[config.mk]
export PLATFORM = ihp-sg13g2
export DESIGN_NAME = shake_padder
export DESIGN_NICKNAME = d
export VERILOG_FILES = /design/src/rtl/shake_pkg.sv /design/src/rtl/shake_pad_lane.sv /design/src/rtl/shake_padder.sv
export SDC_FILE = /design/constraint.sdc
export NUM_CORES = 1
export LEC_CHECK = 0
export BUFFER_PORTS_ARGS = -buffer_cell sg13g2_buf_4
export CAP_MARGIN = 15
export CORE_UTILIZATION = 41
export DETAILED_ROUTE_END_ITERATION = 7
export MAX_ROUTING_LAYER = Metal4
export PLACE_DENSITY = 0.95
export SYNTH_ARGS = -nofsm -noshare
export SYNTH_HDL_FRONTEND = slang
export SYNTH_SLANG_ARGS = --single-unit
[constraint.sdc]
create_clock -name clk -period 2.2 [get_ports clk]
set_input_delay 0.22 -clock clk [delete_from_list [all_inputs] [get_ports clk]]
set_output_delay 0.22 -clock clk [all_outputs]
set_load 0.1 [all_outputs]
[src/rtl/shake_pkg.sv]
// Shared types and constants for the SHAKE/SHA3 pad10*1 padder.
package shake_pkg;

   localparam int unsigned LaneW = 64;

   localparam logic [4:0] RATE_LANES_SHAKE128 = 5'd21;
   localparam logic [4:0] RATE_LANES_SHAKE256 = 5'd17;
   localparam logic [4:0] RATE_LANES_SHA3_256 = 5'd17;
   localparam logic [4:0] RATE_LANES_SHA3_512 = 5'd9;

   localparam logic [7:0] DS_SHAKE = 8'h1F;
   localparam logic [7:0] DS_SHA3  = 8'h06;

   typedef enum logic [1:0] {
      ModeShake128 = 2'b00,
      ModeShake256 = 2'b01,
      ModeSha3x256 = 2'b10,
      ModeSha3x512 = 2'b11
   } mode_e;

   typedef enum logic [1:0] {
      StIdle,
      StAbsorb,
      StPadDs,
      StPadZero
   } state_e;

endpackage

[src/rtl/shake_pad_lane.sv]
// Combinational lane former: keeps the low k bytes, drops the DS byte at byte k,
// zeroes the rest, and optionally sets the closing 0x80 bit in byte 7.
module shake_pad_lane
   import shake_pkg::*;
(
   input  logic [LaneW-1:0] data,
   input  logic [3:0]       k,
   input  logic             ds_en,
   input  logic [7:0]       ds,
   input  logic             final_en,
   output logic [LaneW-1:0] lane
);

   logic [3:0] k_eff;

   always_comb begin
      k_eff = (k > 4'd8) ? 4'd8 : k;
      lane  = data;
      if (ds_en) begin
         for (int i = 0; i < 8; i++) begin
            if (4'(i) == k_eff) begin
               lane[8*i +: 8] = ds;
            end else if (4'(i) > k_eff) begin
               lane[8*i +: 8] = 8'h00;
            end
         end
      end
      if (final_en) begin
         lane[63:56] = lane[63:56] | 8'h80;
      end
   end

endmodule

[src/rtl/shake_padder.sv]
// Streaming pad10*1 stage ahead of the Keccak absorb datapath.
// Define SHAKE_PADDER_SHA3_EN to add the SHA3-256/SHA3-512 modes.
module shake_padder
   import shake_pkg::*;
#(
   parameter int unsigned W = LaneW
) (
   input  logic         clk,
   input  logic         rst,
   input  logic         start,
   input  logic [1:0]   mode,
   input  logic [W-1:0] in_data,
   input  logic [3:0]   in_bytes,
   input  logic         in_last,
   input  logic         in_valid,
   output logic         in_ready,
   output logic [W-1:0] out_data,
   output logic         out_valid,
   input  logic         out_ready,
   output logic         out_block_last,
   output logic         out_msg_last,
   output logic         busy
);

   state_e     state_q, state_d;
   logic [4:0] lane_cnt_q, lane_cnt_d;
   mode_e      mode_q, mode_d;

   logic [4:0]   rate;
   logic [7:0]   ds;
   logic         at_top;
   logic         k_full;
   logic         hs;
   logic [W-1:0] lane_data;
   logic [W-1:0] lane_out;
   logic [3:0]   lane_k;
   logic         lane_ds_en;
   logic         lane_final;

   always_comb begin
      rate = RATE_LANES_SHAKE128;
      ds   = DS_SHAKE;
`ifdef SHAKE_PADDER_SHA3_EN
      unique case (mode_q)
         ModeShake128: begin rate = RATE_LANES_SHAKE128; ds = DS_SHAKE; end
         ModeShake256: begin rate = RATE_LANES_SHAKE256; ds = DS_SHAKE; end
         ModeSha3x256: begin rate = RATE_LANES_SHA3_256; ds = DS_SHA3;  end
         ModeSha3x512: begin rate = RATE_LANES_SHA3_512; ds = DS_SHA3;  end
         default:      begin rate = RATE_LANES_SHAKE128; ds = DS_SHAKE; end
      endcase
`else
      // Only mode[0] matters here; the upper bit aliases onto the SHAKE rows.
      unique case (mode_q)
         ModeShake128, ModeSha3x256: rate = RATE_LANES_SHAKE128;
         ModeShake256, ModeSha3x512: rate = RATE_LANES_SHAKE256;
         default:                    rate = RATE_LANES_SHAKE128;
      endcase
`endif
   end

   always_comb begin
      in_ready   = 1'b0;
      out_valid  = 1'b0;
      lane_data  = '0;
      lane_k     = 4'd0;
      lane_ds_en = 1'b0;
      lane_final = 1'b0;
      at_top     = (lane_cnt_q == rate - 5'd1);
      k_full     = (in_bytes >= 4'd8);
      case (state_q)
         StAbsorb: begin
            out_valid  = in_valid;
            in_ready   = out_ready;
            lane_data  = in_data;
            lane_k     = in_bytes;
            lane_ds_en = in_last;
            lane_final = in_last && !k_full && at_top;
         end
         StPadDs: begin
            out_valid  = 1'b1;
            lane_ds_en = 1'b1;
            lane_final = at_top;
         end
         StPadZero: begin
            out_valid  = 1'b1;
            lane_final = at_top;
         end
         default: ;
      endcase
   end

   shake_pad_lane u_lane (
      .data     (lane_data),
      .k        (lane_k),
      .ds_en    (lane_ds_en),
      .ds       (ds),
      .final_en (lane_final),
      .lane     (lane_out)
   );

   assign hs             = out_valid && out_ready;
   assign out_data       = lane_out;
   assign out_block_last = at_top && out_valid;
   assign out_msg_last   = lane_final && out_valid;
   assign busy           = (state_q != StIdle);

   always_comb begin
      state_d    = state_q;
      lane_cnt_d = lane_cnt_q;
      mode_d     = mode_q;
      if (hs) begin
         lane_cnt_d = at_top ? 5'd0 : lane_cnt_q + 5'd1;
      end
      case (state_q)
         StIdle: begin
            if (start) begin
               mode_d     = mode_e'(mode);
               lane_cnt_d = 5'd0;
               state_d    = StAbsorb;
            end
         end
         StAbsorb: begin
            if (hs && in_last) begin
               if (lane_final)  state_d = StIdle;
               else if (k_full) state_d = StPadDs;
               else             state_d = StPadZero;
            end
         end
         StPadDs: begin
            if (hs) state_d = lane_final ? StIdle : StPadZero;
         end
         StPadZero: begin
            if (hs && lane_final) state_d = StIdle;
         end
         default: state_d = StIdle;
      endcase
   end

   always_ff @(posedge clk or posedge rst) begin
      if (rst) begin
         state_q    <= StIdle;
         lane_cnt_q <= 5'd0;
         mode_q     <= ModeShake128;
      end else begin
         state_q    <= state_d;
         lane_cnt_q <= lane_cnt_d;
         mode_q     <= mode_d;
      end
   end

endmodule

==> summary.log, run 1 <==
qor: run_status.status finished, final reports clean
qor: route.routedWlPerCell 29.8 microns
qor: synth.synthesized_instance_count 164
qor: floorplan.floorplan.die_area 11400 sq um
qor: synth.yosys.area.top_type sg13g2_a21o_1
qor: setup_path.timing.reg2reg.worst_path_depth 5
qor: global_route.grt_pass1_wl 13300 microns
qor: final_layout.final_cell_mix sg13g2_buf_4, sg13g2_a21o_1, sg13g2_and2_1
qor: global_route.grt_antenna_before_repair 0
qor: pwr.ir_worst_vdd 0.00237 V
qor: floorplan.num_rows 18
qor: cts.tritoncts done
qor: floorplan.die_h 107 microns
qor: min_path.worst_hold_path.num_cells 2
qor: setup_path.reg2reg_slack 1020 ps
qor: setup_path.critical_path.startpoint state_q[0]
qor: timing.ratio_of_final_minimum_period_to_clock_period 77.2%
qor: setup_path.cp_data_arrival_time 1480 ps
qor: final_layout.final_design_area_no_fill 4200 sq um
qor: setup_path.category_of_the_worst_setup_path_launch_point register
qor: final_layout.final_core_density 86.9%
qor: synth.ys.warnings.count 1
qor: final_layout.antenna_cells_inserted 0
qor: final_layout.fin_cells 311
qor: setup_path.critical_path_peak_fanout 8
qor: place.port_buffers 143
qor: synth.seq_area_frac_synth 18.6%
qor: route.vias_per_cell 5.67
qor: cts.cts.root.buffer_cell sg13g2_buf_4
qor: timing.timing.clock.skew 5.90 ps
qor: place.placement.setup.worst_slack 686 ps
qor: synth.ys_ff_latch 8
qor: setup_path.critical_path_class register to primary output
qor: final_layout.layout.cells.most_common sg13g2_buf_4
qor: synth.ys.flop_type sg13g2_dfrbpq_1
qor: cts.clkSlewWorstSetupHoldPaths 40 ps
qor: place.dpl_cell_area 4160 sq um
qor: place.gp_congestion 0.731
qor: cts.cts_repair_resize_count 0
qor: place.hpwl_after_detailed_placement 8320 microns
qor: setup_path.required 1980 ps
qor: cts.numCtsBuffers 3
qor: synth.largest_cells_by_area_after_synthesis sg13g2_a21o_1, sg13g2_dfrbpq_1, sg13g2_and2_1
qor: route.dr.max_layer_used Metal4
qor: min_path.worst_hold_path.endpoint mode_q[0]
qor: pwr.power 571 uW
qor: route.metal2_length 5280 microns
qor: floorplan.fp.dieW 107 microns
qor: global_route.total_routing_resource_utilization_after_global_routing 15.4%
qor: global_route.via_count_of_the_first_global_routing_pass 1721
qor: route.via_count 1762
qor: cts.h-tree-depth 1
qor: min_path.hold_class input pin to register
qor: synth.synth_area 2100 sq um
qor: timing.finalSetupViolations 0
qor: global_route.maximum_number_of_pins_on_one_net_before_global_route_repair 9
qor: timing.timing.final.crit_period 1700 ps
qor: floorplan.num_tap_cells 0
qor: global_route.globalRouteOverflowTotal 0
qor: pwr.p_leak 88.6 nW
qor: pwr.power.density 136 nW/um^2
qor: final_layout.post_route_cells_drive_above_1_share 53.1%
qor: setup_path.worst_r2r_endpoint lane_cnt_q[2]
qor: synth.postSynthNetCount 240
qor: route.drt-initial-drc-count 88
qor: setup_path.worst_setup_path_end_kind primary output
qor: timing.timing.final.max_slew_violations 0
qor: final_layout.fill_cell_instance_count_of_the_final_layout 191
qor: place.placed_cells 308
qor: timing.drv_fanout 0
qor: floorplan.initial_utilization 43.5%
qor: cts.insertion_delay 170 ps
qor: timing.setup_tns_final 0 ps
qor: route.wl_metal3 3820 microns
qor: job.maxCapViolCount 0
qor: min_path.hold_start mode[0]
qor: final_layout.area_growth_syn_to_layout 99.6%
qor: timing.fmax 588 MHz
qor: timing.worst_pin_slew 299 ps
qor: route.wl 9280 microns
qor: cts.post_cts.repair.setup_buffers 0
qor: timing.timing.max_slew.rel_slack 88.1%
qor: setup_path.worst_r2r_startpoint state_q[0]
qor: timing.rsz0062_at_grt false
qor: timing.finalHoldViolCount 0
qor: route.drcViolationCount 0
qor: timing.worst_hold_slack 246 ps
qor: floorplan.top_level_ports 145
qor: synth.post_synth.cell_area_avg 12.8 sq um
qor: route.drt_pass1_iterations 4
qor: timing.worst_slack 501 ps
qor: cts.cts.sink_count 8
qor: synth.yosys.area.top_type_share 22.3%
qor: route.drtAntennaViolNets 0
qor: cts.clock_path_buffers 2
qor: final_layout.num-nets-final 389
qor: synth.yosys.cell_types.count 29
qor: cts.hold_buf_cts 0
qor: route.route.metal4.wl 180 microns
qor: floorplan.placeableCoreArea 4830 sq um
worst max-delay path by stage:
stage               cells past startpoint      endpoint  slack (ps)
floorplan                               4  out_data[10]         610
global placement                        7   out_data[9]         750
detailed placement                      7  out_data[10]         690
CTS                                     6  out_data[24]         510
finish                                  6  out_data[24]         500
global route                            6  out_data[24]         410
area by class of cell:
type / instances / area (sq um) / area share (%)
Clock buffer: 3 / 43.5 / 1.04
Multi-Input combinational cell: 144 / 1610 / 38.3
Inverter: 7 / 38.1 / 0.907
Timing Repair Buffer: 149 / 2120 / 50.5
Sequential cell: 8 / 392 / 9.33
cell usage after synthesis (3+ instances only):
| master | n |
|---|---|
| sg13g2_a21oi_1 | 9 |
| sg13g2_a21oi_2 | 3 |
| sg13g2_a22oi_1 | 3 |
| sg13g2_nand4_1 | 3 |
| sg13g2_nand2_1 | 7 |
| sg13g2_nand2b_1 | 7 |
| sg13g2_buf_4 | 4 |
| sg13g2_dfrbpq_1 | 8 |
| sg13g2_and2_1 | 26 |
| sg13g2_nor2b_1 | 4 |
| sg13g2_nand3_1 | 6 |
| sg13g2_inv_1 | 7 |
| sg13g2_o21ai_1 | 9 |
| sg13g2_nor2_1 | 6 |
| sg13g2_a21o_1 | 37 |
| sg13g2_nor4_2 | 6 |
| sg13g2_nor3_2 | 3 |
critical path: stages (launching register included):
cell,delay (ps)
sg13g2_dfrbpq_1,240
sg13g2_nand2b_2,150
sg13g2_buf_1,210
sg13g2_a21oi_2,170
sg13g2_buf_1,210
sg13g2_a21o_1,160
sg13g2_buf_4,170
report_power, final:
group	switching [mW]	internal [mW]	total, mW
registers	0.0236	0.232	0.255
clock network	0.0358	0.0499	0.0858
logic	0.120	0.110	0.230
kinds of logic after synthesis:
logic type | Yosys count | synth area share [%]
AND/OR/NAND/NOR | 79 | 39.6
buffers and inverters | 12 | 5.00
XOR/XNOR | 1 | 0.690
multiplexers | 2 | 1.72
AO/OA/AOI/OAI | 62 | 34.4
flip-flops | 8 | 18.6
state kept, by name (all words and copies together) (netlist names):
name        count
lane_cnt_q      5
state_q         2
mode_q          1
layer usage:
layer | GRT usage, % | vias up
Metal1 | - | 889
Metal2 | 30.8 | 825
Metal3 | 15.4 | 48
Metal4 | 0 | 0
Metal5 | - | -
No activity file was read; power rests on OpenSTA's default activity.
==> run 2: changes to the inputs <==
Settings changed: CORE_UTILIZATION 41 to 34, PLACE_DENSITY 0.95 to 0.86.
Clock period 2.2 ns to 1.45 ns, I/O delays scaled along.
==> summary.log, run 2 (synthesis gave the netlist of run 1 again) <==
qor: run_status.status finished, final reports clean
qor: timing.finalSetupViolations 0 [unchanged]
qor: setup_path.cp_data_arrival_time 1200 ps [-280 ps]
qor: setup_path.crit_path_max_delay_cell_type sg13g2_dfrbpq_1
qor: timing.worst_slack 108 ps [-393 ps]
qor: route.metal2_length 4400 microns [-17%]
qor: timing.timing.final.max_slew_violations 0 [unchanged]
qor: final_layout.num-nets-final 399 [+2.6%]
qor: cts.cts.sink_count 8 [unchanged]
qor: setup_path.worst_r2r_startpoint state_q[0]
qor: cts.cts_repair_resize_count 0 [unchanged]
qor: setup_path.crit_path_end out_data[3]
qor: pwr.switchingPower 254 uW [+41%]
qor: place.hpwl_after_detailed_placement 7480 microns [-10%]
qor: floorplan.placeableCoreArea 5910 sq um [+22%]
qor: final_layout.layout.cells.most_common sg13g2_buf_4
qor: setup_path.timing.reg2reg.worst_path_depth 5 [unchanged]
qor: pwr.power.share.clock 14.7% [-0.3 points]
qor: setup_path.worst_r2r_endpoint lane_cnt_q[2]
qor: timing.timing.clock.skew 4.73 ps [-1.17 ps]
qor: place.dpl_cell_area 4170 sq um [+0.35%]
qor: final_layout.final_design_area_no_fill 4280 sq um [+1.9%]
qor: final_layout.antenna_cells_inserted 0 [unchanged]
qor: cts.h-tree-depth 1 [unchanged]
qor: global_route.globalRouteOverflowTotal 0 [unchanged]
qor: timing.rsz0062_at_grt false
qor: global_route.via_count_of_the_first_global_routing_pass 1705 [-0.93%]
qor: final_layout.fill_cell_instance_count_of_the_final_layout 294 [+54%]
qor: floorplan.floorplan.die_area 12900 sq um [+14%]
qor: route.drt_pass1_iterations 4 [unchanged]
qor: cts.numCtsBuffers 3 [unchanged]
qor: timing.setup_tns_final 0 ps [unchanged]
qor: place.placement.setup.worst_slack 169 ps [-517 ps]
qor: cts.clkSlewWorstSetupHoldPaths 30 ps [about the same]
qor: route.dr.max_layer_used Metal4
qor: cts.clock_path_buffers 2 [unchanged]
qor: setup_path.critical_path.startpoint state_q[0]
qor: final_layout.largest_register_ff_count 5 [unchanged]
qor: setup_path.required 1310 ps [-670 ps]
qor: floorplan.num_rows 20 [+2]
qor: route.drcViolationCount 0 [unchanged]
qor: pwr.power.density 199 nW/um^2 [+46%]
qor: pwr.combinational_group_share_of_total_power 40.1% [-0.2 points]
qor: route.drt-initial-drc-count 81 [-8.0%]
qor: pwr.p_leak 147 nW [+66%]
qor: floorplan.top_level_ports 145 [unchanged]
qor: final_layout.final_cell_mix sg13g2_buf_4, sg13g2_a21o_1, sg13g2_and2_1
qor: setup_path.path_buf_inv 2 [-1]
qor: min_path.hold_class input pin to register
qor: pwr.seqPwrFrac 45.2% [+0.5 points]
qor: route.via_count 1681 [-4.6%]
qor: route.drtAntennaViolNets 0 [unchanged]
qor: cts.cts.root.buffer_cell sg13g2_buf_4
qor: floorplan.initial_utilization 35.6% [-8.0 points]
qor: timing.worst_pin_slew 283 ps [-16.1 ps]
qor: final_layout.largest-register lane_cnt_q
qor: floorplan.fp.dieW 114 microns [+6.6%]
qor: setup_path.critical_path_peak_fanout 5 [-3]
qor: place.port_buffers 143 [unchanged]
qor: timing.drv_fanout 0 [unchanged]
qor: final_layout.reg_top3 lane_cnt_q x5, state_q x2, mode_q x1
qor: place.gp_congestion 0.707 [-3.2%]
qor: setup_path.cpPeakStageDelay 230 ps [about the same]
qor: pwr.power.internal 596 uW [+52%]
qor: floorplan.die_h 114 microns [+6.6%]
qor: pwr.ir_worst_vdd 0.00173 V [-27%]
qor: global_route.total_routing_resource_utilization_after_global_routing 11.9% [-3.5 points]
qor: route.route.metal4.wl 54 microns [-70%]
qor: route.wl_metal3 3880 microns [+1.8%]
qor: route.vias_per_cell 5.24 [-7.6%]
qor: pwr.switching_fraction 29.9% [-1.6 points]
qor: setup_path.crit_cells 6 [unchanged]
qor: place.placed_cells 310 [+0.65%]
qor: setup_path.crit_family simple AND/OR/NAND/NOR gates
qor: setup_path.category_of_the_worst_setup_path_launch_point register
qor: timing.ratio_of_final_minimum_period_to_clock_period 92.6%
qor: setup_path.worst_setup_path_end_kind primary output
qor: timing.timing.final.crit_period 1340 ps
qor: timing.fmax 745 MHz
qor: final_layout.fin_cells 321 [+3.2%]
qor: timing.timing.max_slew.rel_slack 88.7% [+0.64 points]
qor: final_layout.area_growth_syn_to_layout 103%
qor: floorplan.num_tap_cells 0 [unchanged]
qor: setup_path.critical_path_class register to primary output
qor: global_route.grt_antenna_before_repair 0 [unchanged]
qor: global_route.grt_pass1_wl 12100 microns [-8.5%]
qor: setup_path.critical_path.cell_chain nand2b_1 -> or4_1 -> o21ai_1 -> buf_2 -> a21o_1 -> buf_4
qor: global_route.maximum_number_of_pins_on_one_net_before_global_route_repair 9 [unchanged]
qor: timing.finalHoldViolCount 0 [unchanged]
qor: setup_path.reg2reg_slack 330 ps [-690 ps]
qor: final_layout.post_route_cells_drive_above_1_share 52.6% [-0.41 points]
qor: cts.tritoncts done
qor: route.routedWlPerCell 26.0 microns [-13%]
qor: job.maxCapViolCount 0 [unchanged]
qor: cts.insertion_delay 170 ps [about the same]
qor: route.wl 8340 microns [-10%]
-- run 2: cell types whose count changed in the layout (fill, tap and decap cells not counted), sizes merged --
cell and change:
buf +10
-- run 2: timing repair --
| item | CTS | global route |
|---|---|---|
| hold buffers | 0 | 0 |
| setup buffers | 0 | 8 |
| endpoints found under the setup margin | 0 | 15 |
-- run 2: worst min path at each step --
stage	from	endpoint	slack, ps	depth (start not counted)
2_1_floorplan	out_ready	lane_cnt_q[1]	270	2
3_3_place_gp	lane_cnt_q[3]	lane_cnt_q[3]	310	1
3_5_place_dp	lane_cnt_q[3]	lane_cnt_q[3]	310	1
4_1_cts	mode[0]	mode_q[0]	170	2
5_1_grt	mode[0]	mode_q[0]	170	2
6_report	mode[0]	mode_q[0]	170	2
-- run 2: per-stage QoR --
stage / utilization, % / power [mW] / hold slack, ps
floorplan: - / 0.559 / 266
CTS: 71.3 / 0.849 / 171
finish: 72.4 / 0.850 / 173
global route: 72.4 / 0.882 / 170
global placement: 70.5 / 0.716 / 310
detailed placement: 70.5 / 0.724 / 312
-- run 2: final cells by class --
type	instances	area [sq um]	area share, %
clock buffers	3	43.5	1.02
inverters	7	38.1	0.890
multi-input cells	144	1610	37.6
flip-flops and latches	8	392	9.16
repair buffers	159	2200	51.4
-- run 2: worst reg2reg max path, stage delays in order, from the launching register on --
cell and delay (ps):
sg13g2_dfrbpq_1 220, sg13g2_buf_1 160, sg13g2_a21o_1 200, sg13g2_and2_1 160, sg13g2_a221oi_1 150, sg13g2_nor2b_1 130
-- run 2: routing by layer --
metal / vias up / track usage (%)
Metal4: 0 / 0
Metal5: - / -
Metal3: 12 / 13.8
Metal2: 760 / 21.1
Metal1: 909 / -
-- run 2: power by group through the flow --
stage               clock network [mW]  logic (mW)  registers, mW
floorplan                            0       0.182          0.377
global placement                     0       0.331          0.385
detailed placement                   0       0.338          0.386
CTS                              0.126       0.339          0.384
global route                     0.132       0.361          0.389
finish                           0.125       0.340          0.384
